**config.mk**
```make
export PLATFORM = ihp-sg13g2
export DESIGN_NAME = controle_diferenca
export DESIGN_NICKNAME = d
export VERILOG_FILES = /design/src/rtl/controle_diferenca.sv
export SDC_FILE = /design/constraint.sdc
export NUM_CORES = 1
export LEC_CHECK = 0
export ABC_AREA = 1
export ABC_CLOCK_PERIOD_IN_PS = 1900
export BUFFER_PORTS_ARGS = -buffer_cell sg13g2_buf_2
export CAP_MARGIN = 0
export CORE_UTILIZATION = 54
export CTS_CLUSTER_DIAMETER = 100
export CTS_CLUSTER_SIZE = 7
export DETAILED_ROUTE_END_ITERATION = 16
export PLACE_DENSITY = 0.87
export SLEW_MARGIN = 20
export SYNTH_ARGS = -nofsm -noshare
export SYNTH_HDL_FRONTEND = slang
export SYNTH_SLANG_ARGS = --single-unit
```
**constraint.sdc**
```tcl
create_clock -name clk -period 1.9 [get_ports clk]
set_clock_uncertainty 0.05 [all_clocks]
set_input_delay 0.285 -clock clk [delete_from_list [all_inputs] [get_ports clk]]
set_output_delay 0.285 -clock clk [all_outputs]
set_load 0.005 [all_outputs]
```
**src/rtl/controle_diferenca.sv**
```systemverilog
// Round-robin sequencer sharing one external |A-B| unit among N_REQ requesters.
// One operand pair in flight at a time; the result is returned tagged with the owner's index.
module controle_diferenca #(
  parameter int N_REQ = 4,
  parameter int WIDTH = 4,
  parameter int ID_W  = 2
) (
  input  logic                     clk,
  input  logic                     rst_n,
  input  logic [N_REQ-1:0]         req,
  input  logic [N_REQ*WIDTH-1:0]   a_in,
  input  logic [N_REQ*WIDTH-1:0]   b_in,
  output logic [N_REQ-1:0]         gnt,
  output logic [WIDTH-1:0]         dif_a,
  output logic [WIDTH-1:0]         dif_b,
  input  logic [WIDTH-1:0]         dif_s,
  input  logic                     dif_sinal,
  output logic                     res_valid,
  input  logic                     res_ready,
  output logic [WIDTH-1:0]         res_s,
  output logic                     res_sinal,
  output logic [ID_W-1:0]          res_id,
  output logic                     busy
);

  typedef enum logic [1:0] {IDLE = 2'd0, EXEC = 2'd1, RESP = 2'd2} state_t;

  localparam logic [ID_W:0]   NR   = (ID_W+1)'(N_REQ);
  localparam logic [ID_W-1:0] LAST = ID_W'(N_REQ-1);

  state_t                        state;
  logic [ID_W-1:0]               ptr, sel, nxt_ptr;
  logic [ID_W:0]                 cand;
  logic [N_REQ-1:0][WIDTH-1:0]   a_v, b_v;

  assign a_v = a_in;
  assign b_v = b_in;

  // Scan from the highest offset down so the closest asserted req to ptr wins.
  always_comb begin
    sel  = ptr;
    cand = '0;
    for (int k = N_REQ-1; k >= 0; k--) begin
      cand = {1'b0, ptr} + (ID_W+1)'(k);
      if (cand >= NR) cand = cand - NR;
      if (req[cand[ID_W-1:0]]) sel = cand[ID_W-1:0];
    end
  end

  assign nxt_ptr = (res_id == LAST) ? '0 : res_id + 1'b1;

  always_ff @(posedge clk or negedge rst_n) begin
    if (!rst_n) begin
      state     <= IDLE;
      ptr       <= '0;
      gnt       <= '0;
      dif_a     <= '0;
      dif_b     <= '0;
      res_valid <= 1'b0;
      res_s     <= '0;
      res_sinal <= 1'b0;
      res_id    <= '0;
      busy      <= 1'b0;
    end else begin
      gnt <= '0;
      case (state)
        IDLE: if (|req) begin
          dif_a  <= a_v[sel];
          dif_b  <= b_v[sel];
          gnt    <= {{(N_REQ-1){1'b0}}, 1'b1} << sel;
          res_id <= sel;
          busy   <= 1'b1;
          state  <= EXEC;
        end
        // Operands have been stable for the whole cycle; sample the unit's output.
        EXEC: begin
          res_s     <= dif_s;
          res_sinal <= dif_sinal;
          res_valid <= 1'b1;
          state     <= RESP;
        end
        RESP: if (res_ready) begin
          res_valid <= 1'b0;
          ptr       <= nxt_ptr;
          busy      <= 1'b0;
          state     <= IDLE;
        end
        default: begin
          busy  <= 1'b0;
          state <= IDLE;
        end
      endcase
    end
  end

endmodule

```
**ihp-sg13g2_excerpts/config.mk**
```make
# Excerpt of ihp-sg13g2/config.mk
# The design's config.mk overrides what is set with ?=.
export DONT_USE_CELLS += \
sg13g2_lgcp_1 \
sg13g2_sighold \
sg13g2_slgcp_1 \
sg13g2_dfrbp_2
export MIN_ROUTING_LAYER    ?= Metal2
export MAX_ROUTING_LAYER    ?= Metal5
```
**ihp-sg13g2_excerpts/tech.lef**
```lef
# Excerpt of ihp-sg13g2/lef/sg13g2_tech.lef
LAYER Metal2
  TYPE ROUTING ;
  DIRECTION VERTICAL ;
  PITCH 0.48 ;
  WIDTH 0.20 ;
END Metal2
LAYER Metal3
  TYPE ROUTING ;
  DIRECTION HORIZONTAL ;
  PITCH 0.42 ;
  WIDTH 0.20 ;
END Metal3
LAYER Metal4
  TYPE ROUTING ;
  DIRECTION VERTICAL ;
  PITCH 0.48 ;
  WIDTH 0.20 ;
END Metal4
LAYER Metal5
  TYPE ROUTING ;
  DIRECTION HORIZONTAL ;
  PITCH 0.42 ;
  WIDTH 0.20 ;
END Metal5
# Excerpt of ihp-sg13g2/lef/sg13g2_stdcell.lef
SITE CoreSite
  CLASS CORE ;
  SIZE 0.48 BY 3.78 ;
END CoreSite
```
**ihp-sg13g2_excerpts/setRC.tcl**
```tcl
# Excerpt of ihp-sg13g2/setRC.tcl
# Resistance in kohm and capacitance in pF, per um of wire. Final timing uses extracted values instead.
set_layer_rc -layer Metal2 -resistance 2.53519E-03 -capacitance 1.69121E-04
set_layer_rc -layer Metal3 -resistance 1.54329E-03 -capacitance 1.82832E-04
set_layer_rc -layer Metal4 -resistance 6.31424E-04 -capacitance 1.66454E-04
set_layer_rc -layer Metal5 -resistance 6.84051E-04 -capacitance 8.57431E-05
set_wire_rc -signal -resistance 2.07259E-03 -capacitance 1.73072E-04
set_wire_rc -clock -resistance 2.48603E-03 -capacitance 1.44812E-04
```
**ihp-sg13g2_excerpts/cells.lib**
```liberty
/* Parts of the Liberty data used for synthesis and timing (excerpt, values as in the source).
   Cells: for some kinds of gate, the type with the most total area after synthesis (run 1). It also
   covers part of the worst setup path after synthesis (run 1). Some of that path's arcs have their
   delay table, with only the index points near the path's slews and loads. Other cells, attributes
   and tables are omitted. */
/* ihp-sg13g2/lib/sg13g2_stdcell_typ_1p20V_25C.lib */
library (sg13g2_stdcell_typ_1p20V_25C) {
  delay_model : table_lookup;
  capacitive_load_unit (1,pf);
  leakage_power_unit : "1pW";
  time_unit : "1ns";
  voltage_unit : "1V";
  nom_temperature : 25;
  nom_voltage : 1.2;
  operating_conditions (sg13g2_stdcell_typ_1p20V_25C) {
    process : 1;
    temperature : 25;
    voltage : 1.2;
  }
  lu_table_template (TIMING_DELAY_7x7ds1) {
    variable_1 : input_net_transition;
    variable_2 : total_output_net_capacitance;
  }
  cell (sg13g2_a21oi_1) {
    area : 9.072;
    cell_leakage_power : 114.477;
    pin (Y) {
      direction : "output";
      function : "!((A1*A2)+B1)";
      max_capacitance : 0.3;
    }
    pin (A1) {
      direction : "input";
      capacitance : 0.00301392;
      rise_capacitance : 0.00298592;
      fall_capacitance : 0.00304192;
    }
    pin (A2) {
      direction : "input";
      capacitance : 0.00304949;
      rise_capacitance : 0.00309582;
      fall_capacitance : 0.00300316;
    }
    pin (B1) {
      direction : "input";
      capacitance : 0.00287829;
      rise_capacitance : 0.0029488;
      fall_capacitance : 0.00280779;
    }
  }
  cell (sg13g2_buf_16) {
    area : 45.36;
    pin (X) {
      direction : "output";
      function : "A";
      max_capacitance : 4.8;
      timing () {
        related_pin : "A";
        timing_sense : positive_unate;
        timing_type : combinational;
        cell_rise (TIMING_DELAY_7x7ds1) {
          index_1 ("0.0966, 0.174, 0.3294");
          index_2 ("0.001, 0.3744");
          values ( \
            "0.09361, 0.168776", \
            "0.118026, 0.195208", \
            "0.153532, 0.234971" \
          );
        }
      }
    }
    pin (A) {
      direction : "input";
      capacitance : 0.0170499;
      rise_capacitance : 0.0173358;
      fall_capacitance : 0.016764;
    }
  }
  cell (sg13g2_dfrbpq_1) {
    area : 48.9888;
    cell_leakage_power : 510.516;
    pin (Q) {
      direction : "output";
      function : "IQ";
      max_capacitance : 0.3;
    }
    pin (CLK) {
      direction : "input";
      capacitance : 0.00276968;
      rise_capacitance : 0.00296935;
      fall_capacitance : 0.00253673;
    }
    pin (D) {
      direction : "input";
      capacitance : 0.00141962;
      rise_capacitance : 0.00140953;
      fall_capacitance : 0.00142972;
    }
    pin (RESET_B) {
      direction : "input";
      capacitance : 0.00508666;
      rise_capacitance : 0.00509659;
      fall_capacitance : 0.00507838;
    }
    ff (IQ,IQN) {
      clear : "RESET_B'";
      clocked_on : "CLK";
      next_state : "D";
    }
  }
  cell (sg13g2_inv_1) {
    area : 5.4432;
    pin (Y) {
      direction : "output";
      function : "!(A)";
      max_capacitance : 0.3;
      timing () {
        related_pin : "A";
        timing_sense : negative_unate;
        timing_type : combinational;
        cell_rise (TIMING_DELAY_7x7ds1) {
          index_1 ("0.0186, 0.0966, 0.174");
          index_2 ("0.001, 0.0234, 0.039");
          values ( \
            "0.0205647, 0.0848969, 0.128137", \
            "0.0398334, 0.127379, 0.172342", \
            "0.0494593, 0.16103, 0.211237" \
          );
        }
      }
    }
    pin (A) {
      direction : "input";
      capacitance : 0.00286745;
      rise_capacitance : 0.0029192;
      fall_capacitance : 0.00281571;
    }
  }
  cell (sg13g2_mux2_1) {
    area : 18.144;
    cell_leakage_power : 246.339;
    pin (X) {
      direction : "output";
      function : "(!S*A0)+(S*A1)";
      max_capacitance : 0.3;
    }
    pin (A0) {
      direction : "input";
      capacitance : 0.00278055;
      rise_capacitance : 0.00282301;
      fall_capacitance : 0.00273808;
    }
    pin (A1) {
      direction : "input";
      capacitance : 0.00288461;
      rise_capacitance : 0.0029269;
      fall_capacitance : 0.00284232;
    }
    pin (S) {
      direction : "input";
      capacitance : 0.00505031;
      rise_capacitance : 0.00509659;
      fall_capacitance : 0.00500403;
    }
  }
  cell (sg13g2_nand3_1) {
    area : 9.072;
    cell_leakage_power : 87.1848;
    pin (Y) {
      direction : "output";
      function : "!(A*B*C)";
      max_capacitance : 0.3;
      timing () {
        related_pin : "A";
        timing_sense : negative_unate;
        timing_type : combinational;
        cell_fall (TIMING_DELAY_7x7ds1) {
          index_1 ("0.0186, 0.0966, 0.174");
          index_2 ("0.001, 0.0234");
          values ( \
            "0.0439296, 0.180243", \
            "0.0694206, 0.217081", \
            "0.0856332, 0.252329" \
          );
        }
      }
    }
    pin (A) {
      direction : "input";
      capacitance : 0.00287977;
      rise_capacitance : 0.00291574;
      fall_capacitance : 0.0028438;
    }
    pin (B) {
      direction : "input";
      capacitance : 0.00300949;
      rise_capacitance : 0.00311491;
      fall_capacitance : 0.00290407;
    }
    pin (C) {
      direction : "input";
      capacitance : 0.00297917;
      rise_capacitance : 0.00310025;
      fall_capacitance : 0.00285809;
    }
  }
  cell (sg13g2_nor2b_1) {
    area : 9.072;
    cell_leakage_power : 130.258;
    pin (Y) {
      direction : "output";
      function : "!(A+!B_N)";
      max_capacitance : 0.3;
      timing () {
        related_pin : "A";
        timing_sense : negative_unate;
        timing_type : combinational;
        cell_rise (TIMING_DELAY_7x7ds1) {
          index_1 ("0.0186, 0.0966");
          index_2 ("0.001, 0.0234, 0.039");
          values ( \
            "0.035322, 0.168088, 0.258256", \
            "0.0582541, 0.20336, 0.293643" \
          );
        }
      }
    }
    pin (A) {
      direction : "input";
      capacitance : 0.00292348;
      rise_capacitance : 0.00299738;
      fall_capacitance : 0.00284958;
    }
    pin (B_N) {
      direction : "input";
      capacitance : 0.00226593;
      rise_capacitance : 0.00229613;
      fall_capacitance : 0.00223574;
    }
  }
}
```
The excerpt's cells in the synthesized netlist (run 1) --
Instances and area:
- dfrbpq_1 | count 25, total area 1224.7 µm²
- nand3_1 | count 31, total area 281.2 µm²
- nor2b_1 | count 16, total area 145.2 µm²
- mux2_1 | count 5, total area 90.7 µm²
- a21oi_1 | count 8, total area 72.6 µm²
- inv_1 | count 11, total area 59.9 µm²
- buf_16 | count 1, total area 45.4 µm²
- types not in the excerpt (17) | count 83, total area 814.7 µm²
- all cells | count 180, total area 2734.3 µm²

Cell delays on the worst setup path before layout (run 1) --
No wires, ideal clock.
Start of the path: kind reg-to-reg, clock arrival at the launching flip-flop 0.0000 ns
Arcs:
- dfrbpq_1 | timing arc CLK -> Q, edge in and out rise -> rise, input transition 0.0000 ns, load 0.0231 pF, cell delay 0.2116 ns, arrival at the output 0.2116 ns
- buf_16 | timing arc A -> X, edge in and out rise -> rise, input transition 0.1020 ns, load 0.0429 pF, cell delay 0.1038 ns, arrival at the output 0.3154 ns
- nand2_1 | timing arc A -> Y, edge in and out rise -> fall, input transition 0.0283 ns, load 0.0028 pF, cell delay 0.0408 ns, arrival at the output 0.3562 ns
- inv_1 | timing arc A -> Y, edge in and out fall -> rise, input transition 0.0306 ns, load 0.0058 pF, cell delay 0.0379 ns, arrival at the output 0.3941 ns
- nor2_2 | timing arc B -> Y, edge in and out rise -> fall, input transition 0.0337 ns, load 0.0088 pF, cell delay 0.0346 ns, arrival at the output 0.4287 ns
- nand2_1 | timing arc A -> Y, edge in and out fall -> rise, input transition 0.0320 ns, load 0.0027 pF, cell delay 0.0315 ns, arrival at the output 0.4602 ns
- nor2b_2 | timing arc B_N -> Y, edge in and out rise -> rise, input transition 0.0292 ns, load 0.0122 pF, cell delay 0.1168 ns, arrival at the output 0.5770 ns
- nand2_2 | timing arc B -> Y, edge in and out rise -> fall, input transition 0.0706 ns, load 0.0083 pF, cell delay 0.0668 ns, arrival at the output 0.6439 ns
- nand2_2 | timing arc A -> Y, edge in and out fall -> rise, input transition 0.0420 ns, load 0.0057 pF, cell delay 0.0335 ns, arrival at the output 0.6774 ns
- nand2_2 | timing arc A -> Y, edge in and out rise -> fall, input transition 0.0301 ns, load 0.0307 pF, cell delay 0.0982 ns, arrival at the output 0.7755 ns
- buf_8 | timing arc A -> X, edge in and out fall -> fall, input transition 0.1018 ns, load 0.0284 pF, cell delay 0.1117 ns, arrival at the output 0.8872 ns
- nand3_1 | timing arc A -> Y, edge in and out fall -> rise, input transition 0.0290 ns, load 0.0029 pF, cell delay 0.0344 ns, arrival at the output 0.9217 ns
- nand3_1 | timing arc A -> Y, edge in and out rise -> fall, input transition 0.0337 ns, load 0.0028 pF, cell delay 0.0603 ns, arrival at the output 0.9820 ns
- nor2b_1 | timing arc A -> Y, edge in and out fall -> rise, input transition 0.0513 ns, load 0.0058 pF, cell delay 0.0747 ns, arrival at the output 1.0566 ns
- nor2b_2 | timing arc A -> Y, edge in and out rise -> fall, input transition 0.0721 ns, load 0.0014 pF, cell delay 0.0340 ns, arrival at the output 1.0906 ns
At the end point: data arrival time 1.0906 ns, required time 1.7319 ns, path slack 0.6413 ns

==> results of run 1 <==
state kept, by name (all words and copies together) (netlist names):
register   count
dif_a          4
dif_b          4
gnt            4
res_s          4
ptr            2
res_id         2
state          2
busy           1
res_sinal      1
res_valid      1
critical path, stage by stage, from the launching register on:
cell	delay (ns)
sg13g2_dfrbpq_1	0.22
sg13g2_buf_1	0.20
sg13g2_nand2_1	0.10
sg13g2_nand2_2	0.06
sg13g2_nand2_1	0.06
sg13g2_or2_1	0.13
sg13g2_nand2_1	0.04
sg13g2_nand2_1	0.16
sg13g2_buf_1	0.16
sg13g2_nor2_2	0.11
sg13g2_a21oi_1	0.08
sg13g2_nor2b_1	0.08
sg13g2_nor2b_1	0.06
kinds of logic after synthesis:
family          count (synthesis)  synth area share, %
xor+xnor                        3                 1.59
flops                          25                 44.8
simple gates                  113                 37.4
compound gates                 17                 5.97
mux                             5                 3.32
buf+inv                        17                 6.97
cell type report:
class / count / area [um2] / area share (%)
multi-input combinational: 138 / 1320 / 39.2
inverter: 12 / 67.1 / 1.99
timing repair buffer: 76 / 668 / 19.8
clock inverter: 3 / 16.3 / 0.485
sequential: 25 / 1220 / 36.4
clock buffer: 5 / 72.6 / 2.16
path summary, 6_finish.rpt:
kind,startpoint,to,depth (start not counted)
worst max-delay path,ptr[0],dif_a[0],12
worst min-delay path,dif_s[1],res_s[1],2
worst max register to register,ptr[0],dif_a[0],12
worst min register to register,res_s[1],res_s[1],1
max in group asynchronous,rst_n,res_s[0],2
min in group asynchronous,rst_n,res_id[1],1
synth_stat cells (2+ instances only):
cell type	n
sg13g2_nand3_1	31
sg13g2_o21ai_1	7
sg13g2_inv_1	11
sg13g2_nor2_2	7
sg13g2_nor2b_2	3
sg13g2_nor2b_1	16
sg13g2_dfrbpq_1	25
sg13g2_nor2_1	9
sg13g2_nand2_1	22
sg13g2_buf_8	3
sg13g2_a21oi_1	8
sg13g2_mux2_1	5
sg13g2_nand2_2	13
sg13g2_nand2b_1	9
sg13g2_xnor2_1	2
metrics by stage:
step	setup WS [ns]	area [um2]
final	0.271	3370
after global routing	0.0743	3370
after CTS	0.271	3370
after detailed placement	0.283	3280
after global placement	0.329	3280
after floorplan	0.641	2730
routing by layer:
layer / wire length (um) / share of wire, % / GRT usage [%]
Metal3: 2240 / 39 / 9.89
Metal2: 3370 / 58 / 21.7
Metal5: 0 / 0 / 0
Metal4: 173 / 3.0 / 0
==> reports/summary.md, run 1 <==
The flow ran to the end, and the final reports show no timing, DRC or antenna violations. The synthesized design contains 25 register bits. The worst setup path is of the flop to flop kind. The library cell used most frequently in the layout, excluding fill and tap cells, is sg13g2_buf_2. The final layout contains routed wiring with a total length of 5780 um.

The synthesized area per cell is 15.2 um2, and the initial antenna violation count is 0. The clock latency of the later-clocked register in the worst-skew pair came out at 0.19 ns. The number of nets handed over by synthesis was 224. For the number of max-fanout violations in the final report, the log shows 0. The TritonCTS buffer count came out at 5. Headroom to the max-slew limit came out at 91.5%. The max-capacitance violation count came out at 0. The number of setup buffers added after CTS is 0. Measured on the finished design, the core utilization comes to 70.1%.

The peak fanout along the critical path was 8. In the layout the commonest cells are sg13g2_buf_2, sg13g2_nand3_1, sg13g2_dfrbpq_1. Entering global routing, the biggest net connects 9 pins.

The run gives 0 as the total of endpoints with negative setup slack in the final report. STA puts the critical path data arrival time at 1.66 ns. Counting tap cells, the placed design contains a total of 251 instances. 65 I/O pins were placed. Of the cells placed in the final design, the portion with a size suffix greater than 1 is 36.3%. The logs give 1405 for the number of global-route vias before repair and 0 for the well tap count. Once detail routing completed, the nets flagged for antenna violations numbered 0.

The cell area that synthesis handed to floorplanning was 2730 um2. The cell sitting at the root of the clock tree is a sg13g2_buf_4. Counting distinct cell types in the post-synthesis netlist gives 24. The global-route wire length before repair is 9130 um, and the overall overflow remaining after global route is 0. Final non-filler cell total: 259.

The tools report the count of standard-cell rows as 18. The tools report the total iterations of the first detailed-routing run as 4. The tools report the count of clock tree sinks as 25. Derived from the worst setup path, the maximum achievable clock frequency is 614 MHz.

The minimum period implied by the final worst setup slack works out to 1.63 ns. Fill cell instance count of the final layout: 246. Among all flip-flop cells after synthesis, the most frequent one is sg13g2_dfrbpq_1. TritonCTS built the clock tree. After detailed routing, the average wire length per cell comes to 22.3 um. The max-slew violation count is 0. Worst-case clock buffer depth: 2. Of the synthesized area, sequential elements account for 44.8%. The tools report the final setup TNS as 0 ns. The die covers 11300 um2.

The count of mapped cells out of synthesis was 180; the number of warnings issued by yosys was 1. Setup repair after global routing left no endpoint under its margin. STA classifies the critical path startpoint as a flop. The count of buffers added on input and output ports is 64. The core region is 4800 um2. For this design, the CTS-stage hold fixing added 0 buffers.

Clock-pin slew was measured on the worst setup and hold paths at 0.05 ns. In the routed design, unresolved DRC markers number 0. The number of hold violations in the final report came out at 0. By area the synthesized netlist is led by sg13g2_dfrbpq_1, sg13g2_nand3_1, sg13g2_nand2_1, sg13g2_nor2b_1, sg13g2_nand2_2. Level count of the clock H-tree: 2. For the worst setup path, the data required time is 1.93 ns.

Kind of end point of the critical path: a flop. The initial utilization of the core area, before any placement, comes to 57.0%. After clock tree synthesis, the repair step resized 0 gates.

The largest total area in the synthesized netlist belongs to sg13g2_dfrbpq_1. The worst register-to-register path has a setup slack of 0.27 ns. The y dimension of the die works out to 106 um. The run gives 0.491 as the final estimated routing congestion in global placement.

The tools report the count of vias placed by the detailed router as 1391. The die boundary width was 106 um; the number of violations reported at the end of detailed-routing iteration 0 was 120. Hold is met by 0.230 ns. Global routing used 7.51% of the available tracks.

Actual slew at the worst max-slew pin: 0.212 ns. The antenna cell count was 0. Detailed placement finished with a half-perimeter wire length of 4860 um. Dividing the final minimum period by the clock period gives 85.7%. The layout-stage area growth over the synthesis result was 23.2%; the via-per-instance ratio was 5.37.

The final layout contains 302 nets. The fraction of synthesized cell area taken by the top area cell type was 44.8%. The tightest min-delay check is of the input port to flop type.
Power of run 1 is left out: the tool's default activity adds up to more than one toggle a clock period on the data nets, which glitch-free logic cannot reach.
==> run 2: changes to the inputs <==
Settings changed: ABC_AREA 1 to 0, CORE_UTILIZATION 54 to 53.
==> reports/summary.md, run 2 <==
The run finished with clean final reports. The run gives 10900 um2 as the overall die area. The logs give 0.529 ns for the worst path setup slack after routing and 4 for the total iterations of the first detailed-routing run. The number of cells on the worst reg-to-reg path works out to 6. For the pin with the worst max-slew slack, the measured transition is 0.449 ns. Combinational logic is responsible for 36.8% of the overall power.

The max-slew violation count is 0. Number of warnings issued by yosys: 1. Net switching is 28.8% of the power.

For this run, the number of standard cells in the final layout without fillers is 225. Of the post-synthesis cell area, the part taken by muxes is 3.55%. The count of boundary I/O pins was 65; the TritonCTS buffer count was 5.

For hold timing, the worst endpoint is res_s[3]. For this design, the sink count on the clock tree is 25. The layout-stage area growth over the synthesis result was 22.9%; the fraction of synthesized cell area in xor and xnor cells was 0.568%. The most common library cell in the layout ignoring fill and taps was sg13g2_buf_2.

The number of hold violations in the final report was 0; the overall overflow remaining after global route was 0. The tools report the headroom to the max-slew limit as 82.1%. In this run the critical register-to-register path is captured at dif_a[2]. For the clock latency of the later-clocked register in the worst-skew pair, the log shows 0.20 ns.

Wires add up to 6070 um. Of all cell types, the one taking the most synthesized area is sg13g2_dfrbpq_1. The first global-routing pass estimated 9690 um of wire. Data arrives at the worst endpoint at 1.42 ns. The antenna cell count is 0. The hold-critical path depth is 2, and the number of global-route vias before repair is 1490. After clock tree synthesis, the flow added hold-fix buffers numbering 0. The floorplan has 18 rows. The clock passes through at most 2 buffers. Detailed placement ended at an HPWL of 5070 um. The peak fanout along the critical path works out to 8. Setup repair after global routing left no endpoint under its margin. The tools report the critical hold path startpoint as dif_s[3]. Counting instances in the post-synthesis netlist gives the leading cell types as sg13g2_dfrbpq_1, sg13g2_o21ai_1, sg13g2_nor2_1.

Dividing the detail-routed via count by the number of cells gives 6.36. Of the total synthesized cell area, the portion taken by AND, OR, NAND and NOR gates is 23.7%. In this run the register-to-register setup slack is 0.53 ns. The H-tree generated during clock tree synthesis spans 2 levels. The post-cts repair resize count is 0.

In this run, flip-flops and latches consume 55.3% of the power. After technology mapping, the gate count stands at 151. The root buffer cell chosen for the clock tree is sg13g2_buf_2. Port buffering added 64 buffers. The minimum period implied by the final worst setup slack came out at 1.37 ns. The maximum vdd ir drop came out at 2.70 mV.

The detail route stage leaves a number of antenna-violating nets equal to 0. The combinational family with the most area after synthesis is simple AND/OR/NAND/NOR gates. Counting every net in the synthesized netlist gives 195. Traced cell by cell, the critical path runs through or3_1 > nand4_1 > buf_1 > nand3_1 > a21oi_1 > or3_1.

The largest individual stage delay along the critical path comes from the cell sg13g2_nand4_1. Setup violations remaining at the end of the flow were counted as 0. The worst setup path is of the flop to flop kind. The most numerous cell in the Yosys netlist was sg13g2_dfrbpq_1. The clock transition at the register clock pins on the worst setup and hold paths after CTS is 0.07 ns, and the area of the core region is 4700 um2.

For this run, design rule violations remaining after detail routing come to 0. Summed over all nets, the switching power comes to 0.599 mW. Net count reported at finish: 268. The number of max-fanout violations in the final report is 0. The required time reported for the critical path endpoint was 1.95 ns. The die boundary width works out to 104 um. The logs give 217 for the number of cells in the design after placement and 47.9% for the part of the Yosys area used for sequential elements.

The internal power of the cells totals 1.48 mW. The overall fraction of global-route tracks in use was 8.07%. The y dimension of the die came out at 104 um.

The most used flip-flop cell after synthesis is sg13g2_dfrbpq_1. Summing every instance area after synthesis gives 2560 um2. For this run, the top clock speed supported by timing is 729 MHz.

Dividing the synthesized area by the synthesized cell count gives 16.9 um2. Entering global routing, the biggest net connects 9 pins. In the layout the commonest cells are sg13g2_buf_2, sg13g2_dfrbpq_1, sg13g2_o21ai_1.

The layout cell share with drive strength beyond 1 is 34.2%. For the final setup TNS, the log shows 0 ns. The post-detailed-route wirelength per cell works out to 27.0 um.

Kind of end point of the critical path: a flop. The congestion estimate from routability-driven global placement came to 0.633. Post-CTS repair timing setup buffer count: 0. For this design the static power due to leakage is 118 nW. The worst reg2reg path startpoint was ptr[1]. At the placement stage, the worst setup path has a slack of 0.431 ns. The utilization after layout is 66.8%. Startpoint type of the worst setup path: a flop. For this configuration, the core starts out at a cell density of 54.4%. The flow inserted 0 tap cells. Fraction of synthesized cell area taken by the top area cell type: 47.9%.

Max-capacitance violation count: 0. The period utilization was 72.1%; the count of vias placed by the detailed router was 1430. For this block, the initial DRC count from the detailed router was 64. The tools report the distinct cell type count of the synthesized netlist as 30.

Most prevalent standard cell on the critical path: sg13g2_or3_1. Synthesis inferred 25 register bits. The total power is 2.08 mW. Ranked by total cell area, the synthesized netlist is headed by sg13g2_dfrbpq_1, sg13g2_o21ai_1, sg13g2_a221oi_1, sg13g2_nor2_1, sg13g2_nand3_1. TritonCTS built the clock tree.

The worst min-delay path category is input port to flop. The initial antenna violation count was 0. In this design, the stage delay of the slowest critical-path cell is 0.38 ns. The power per cell area works out to 662 nW/um2.

The relative contribution of the clock network to total power is 8.0%, and the compound-gate portion of the synthesized area is 17.6%.
[run 2: metal layers]
metal | wire [um] | GRT usage, %
Metal3 | 2790 | 12.6
Metal2 | 3060 | 20.6
Metal5 | 0 | 0
Metal4 | 210 | 0.135
[run 2: power groups by stage]
| stage | Clock [mW] | Sequential [mW] | Combinational [mW] |
|---|---|---|---|
| 3_5_place_dp | 0 | 1.16 | 0.760 |
| 6_report | 0.166 | 1.15 | 0.765 |
| 3_3_place_gp | 0 | 1.16 | 0.732 |
| 2_1_floorplan | 0 | 1.14 | 0.509 |
| 4_1_cts | 0.168 | 1.15 | 0.763 |
| 5_1_grt | 0.191 | 1.17 | 0.847 |
[run 2: area by class of cell]
type	count	area [um2]
timing repair buffer	75	660
clock buffer	5	45.4
fill	230	1560
multi-input combinational	111	1160
inverter	6	34.5
sequential	25	1220
clock inverter	3	16.3
[run 2: worst max-delay path: cells and delay by family, from the launching register on]
family / cells / cell delay (ns)
DFF: 1 / 0.25
and+or+nand+nor: 4 / 0.71
buffers and inverters: 1 / 0.19
AOI/OAI and AO/OA: 1 / 0.07
[run 2: cells by family (layout without fill, tap and decap cells)]
group           after synthesis  count (layout)
compound gates               42              42
xor+xnor                      1               1
buf+inv                      15              89
flops                        25              25
mux                           5               5
simple gates                 63              63
[run 2: how the worst max path moves through the flow]
stage	from	end	slack (ns)	depth (start not counted)
2_1_floorplan	req[3]	dif_a[0]	0.80	6
3_3_place_gp	req[3]	dif_b[2]	0.47	7
5_1_grt	ptr[1]	dif_a[0]	0.42	6
3_5_place_dp	req[3]	dif_a[2]	0.43	7
6_report	ptr[1]	dif_a[2]	0.53	6
4_1_cts	ptr[1]	dif_a[2]	0.53	6
[run 2: per-stage QoR]
step | hold slack (ns) | instance area (um2)
2_1_floorplan | 0.230 | 2560
3_3_place_gp | 0.243 | 3080
3_5_place_dp | 0.251 | 3080
4_1_cts | 0.220 | 3140
5_1_grt | 0.187 | 3140
6_report | 0.221 | 3140
Power figures use the tool's default switching activity.
==> run 3: changes to the inputs <==
Settings changed: ABC_AREA 0 to 1, ABC_CLOCK_PERIOD_IN_PS 1900 to 1200, CORE_UTILIZATION 53 to 45, PLACE_DENSITY 0.87 to 0.77.
Clock period 1.9 ns to 1.2 ns, I/O delays scaled along.
==> reports/summary.md, run 3 (same netlist as run 1, synthesis figures left out) <==
The run finished, with violations left. The final reports fail on negative setup slack. The pre-antenna-repair detailed-routing pass consisted of 4 iterations.

The actual slew at the worst max-slew pin was 0.231 ns. The minimum period implied by the final worst setup slack came out at 1.39 ns. The routed layout has 1444 vias.

The worst pin sits at a relative slew slack of 90.8%. Worst min-delay path category: input port to flop. Cells fill 64.1% of the core in the end. Port buffering added 64 buffers. For this block, the initial DRC count from the detailed router was 59. On the worst path, the slowest cell contributes a delay of 0.22 ns. The tools report the worst path setup slack after routing as -0.192 ns. The detail route stage leaves a number of antenna-violating nets equal to 0. For the overall die area, the log shows 12800 um2. The post-detailed-route wirelength per cell came out at 20.7 um.

The via-per-instance ratio came out at 4.98. The logs give 0 for the number of max-fanout violations in the final report and 0 for the detailed-route DRC error count. The number of hold violations in the final report is 0.

The worst hold path passes through 2 cells. The max-slew violation count came out at 0. The tools report the root buffer cell as sg13g2_buf_4. The critical path contains buffers and inverters numbering 3 combined.

After clock tree synthesis, the clock-pin slew on the worst setup and hold paths is 0.05 ns. In the finished design, the share of the clock period the worst path needs comes to 116%. The die boundary width was 113 um.

The H-tree was split into 2 levels. In this run the vertical extent of the chip is 113 um. For the total of endpoints with negative setup slack in the final report, the log shows 14. The tools report the count of standard-cell rows as 20. Entering global routing, the biggest net connects 9 pins. The library cells used most frequently in the layout, excluding fill and tap cells, are sg13g2_buf_2, sg13g2_nand3_1, sg13g2_buf_1. Clock tree synthesis found a total of 25 sinks.

After the last flow step, the layout net total stands at 333. The critical path runs through a total of 14 cells. The fill cell instance count of the final layout was 322. Static timing analysis puts the maximum clock frequency at 718 MHz. In this run the register-to-register setup slack is -0.19 ns. Most common library cell in the layout ignoring fill and taps: sg13g2_buf_2. For the worst-skew pair, the clock arrives at the later sink with an insertion delay of 0.19 ns. The run gives 9240 um as the global-route wire length before repair. The number of global-route vias before repair was 1491. Initial antenna violation count: 0. In this run the worst path has a maximum fanout of 7. Walking the worst path, the cells encountered are buf_1 > nor2_2 > nor2_2 > nand2_1 > nor2b_2 > nand2_2 > buf_1 > nand2_1 > nand2_2 > buf_2 > nand3_1 > nand3_1 > nor2b_1 > nor2b_2. The overall fraction of global-route tracks in use came out at 6.52%.

Critical-path cell with the highest stage delay: sg13g2_dfrbpq_2. Counting cells, the worst reg-to-reg path comes to 14. STA puts the critical path data required time at 1.24 ns.

For this design the top-level I/O count stands at 65. For the worst setup path, the data arrival time is 1.43 ns. In this design, the largest share of critical-path delay is due to simple AND/OR/NAND/NOR gates. After detailed routing, the total wire length is 6010 um.

The tool flagged a number of max-cap violations equal to 0. Layout-stage area growth over the synthesis result: 37.0%. The effective utilization at floorplan was 46.8%; the placed wire-length estimate was 4880 um. Setup repair after global routing could not meet its margin everywhere. TritonCTS created 5 clock buffers. Worst-case clock buffer depth: 2.

TritonCTS built the clock tree. The well tap count was 0. The critical path is of the flop to flop type. The antenna cell count is 0, and the overall overflow remaining after global route is 0.

Of the cells placed in the final design, the portion with a size suffix greater than 1 is 42.4%. The tools report the number of buffers inserted by hold repair at cts as 0. The core region is 5840 um2. The startpoint type of the worst setup path was a flop. The kind of end point of the critical path is a flop. At the end of routability-driven placement, the weighted congestion stood at 0.485.
-- run 3: area by class of cell --
type	instances	area, um2	share of cell area [%]
Clock inverter	3	16.3	0.436
Clock buffer	5	72.6	1.94
Multi-Input combinational cell	138	1380	36.7
Timing Repair Buffer	107	985	26.3
Inverter	12	68.9	1.84
Sequential cell	25	1230	32.8
-- run 3: metal layers --
layer	up-vias	track usage (%)	wire, um
Metal5	-	0	0
Metal4	0	0	75
Metal3	13	9.58	2460
Metal2	604	17.5	3480
Metal1	827	-	-
-- run 3: final timing paths --
path / startpoint / end
max: ptr[0] / dif_b[2]
min: dif_s[0] / res_s[0]
max reg2reg: ptr[0] / dif_b[2]
min reg2reg: busy / busy
max in group asynchronous: rst_n / dif_b[1]
min in group asynchronous: rst_n / res_s[1]
-- run 3: what timing repair did --
item / in CTS / in global routing
pin swaps: 5 / 7
endpoints found under the setup margin: 14 / 14
setup buffers: 4 / 2
resized for setup: 6 / 10
-- run 3: worst reg2reg max path: cells and delay by family (launching register included) --
family	cells	stage delay [ns]
buffers and inverters	3	0.25
AND/OR/NAND/NOR	11	0.75
flip-flops	1	0.22
-- run 3: metrics by stage --
stage	setup WS (ns)	instances	instance area, um2	TNS [ns]	hold slack [ns]
floorplan	-0.00661	180	2760	-0.00682	0.227
global placement	-0.0903	276	3530	-0.666	0.241
detailed placement	-0.168	276	3530	-1.33	0.244
CTS	-0.151	288	3690	-1.17	0.116
global route	-0.289	290	3740	-2.86	0.119
finish	-0.192	290	3740	-1.57	0.125
Power of run 3 is left out for the same reason.
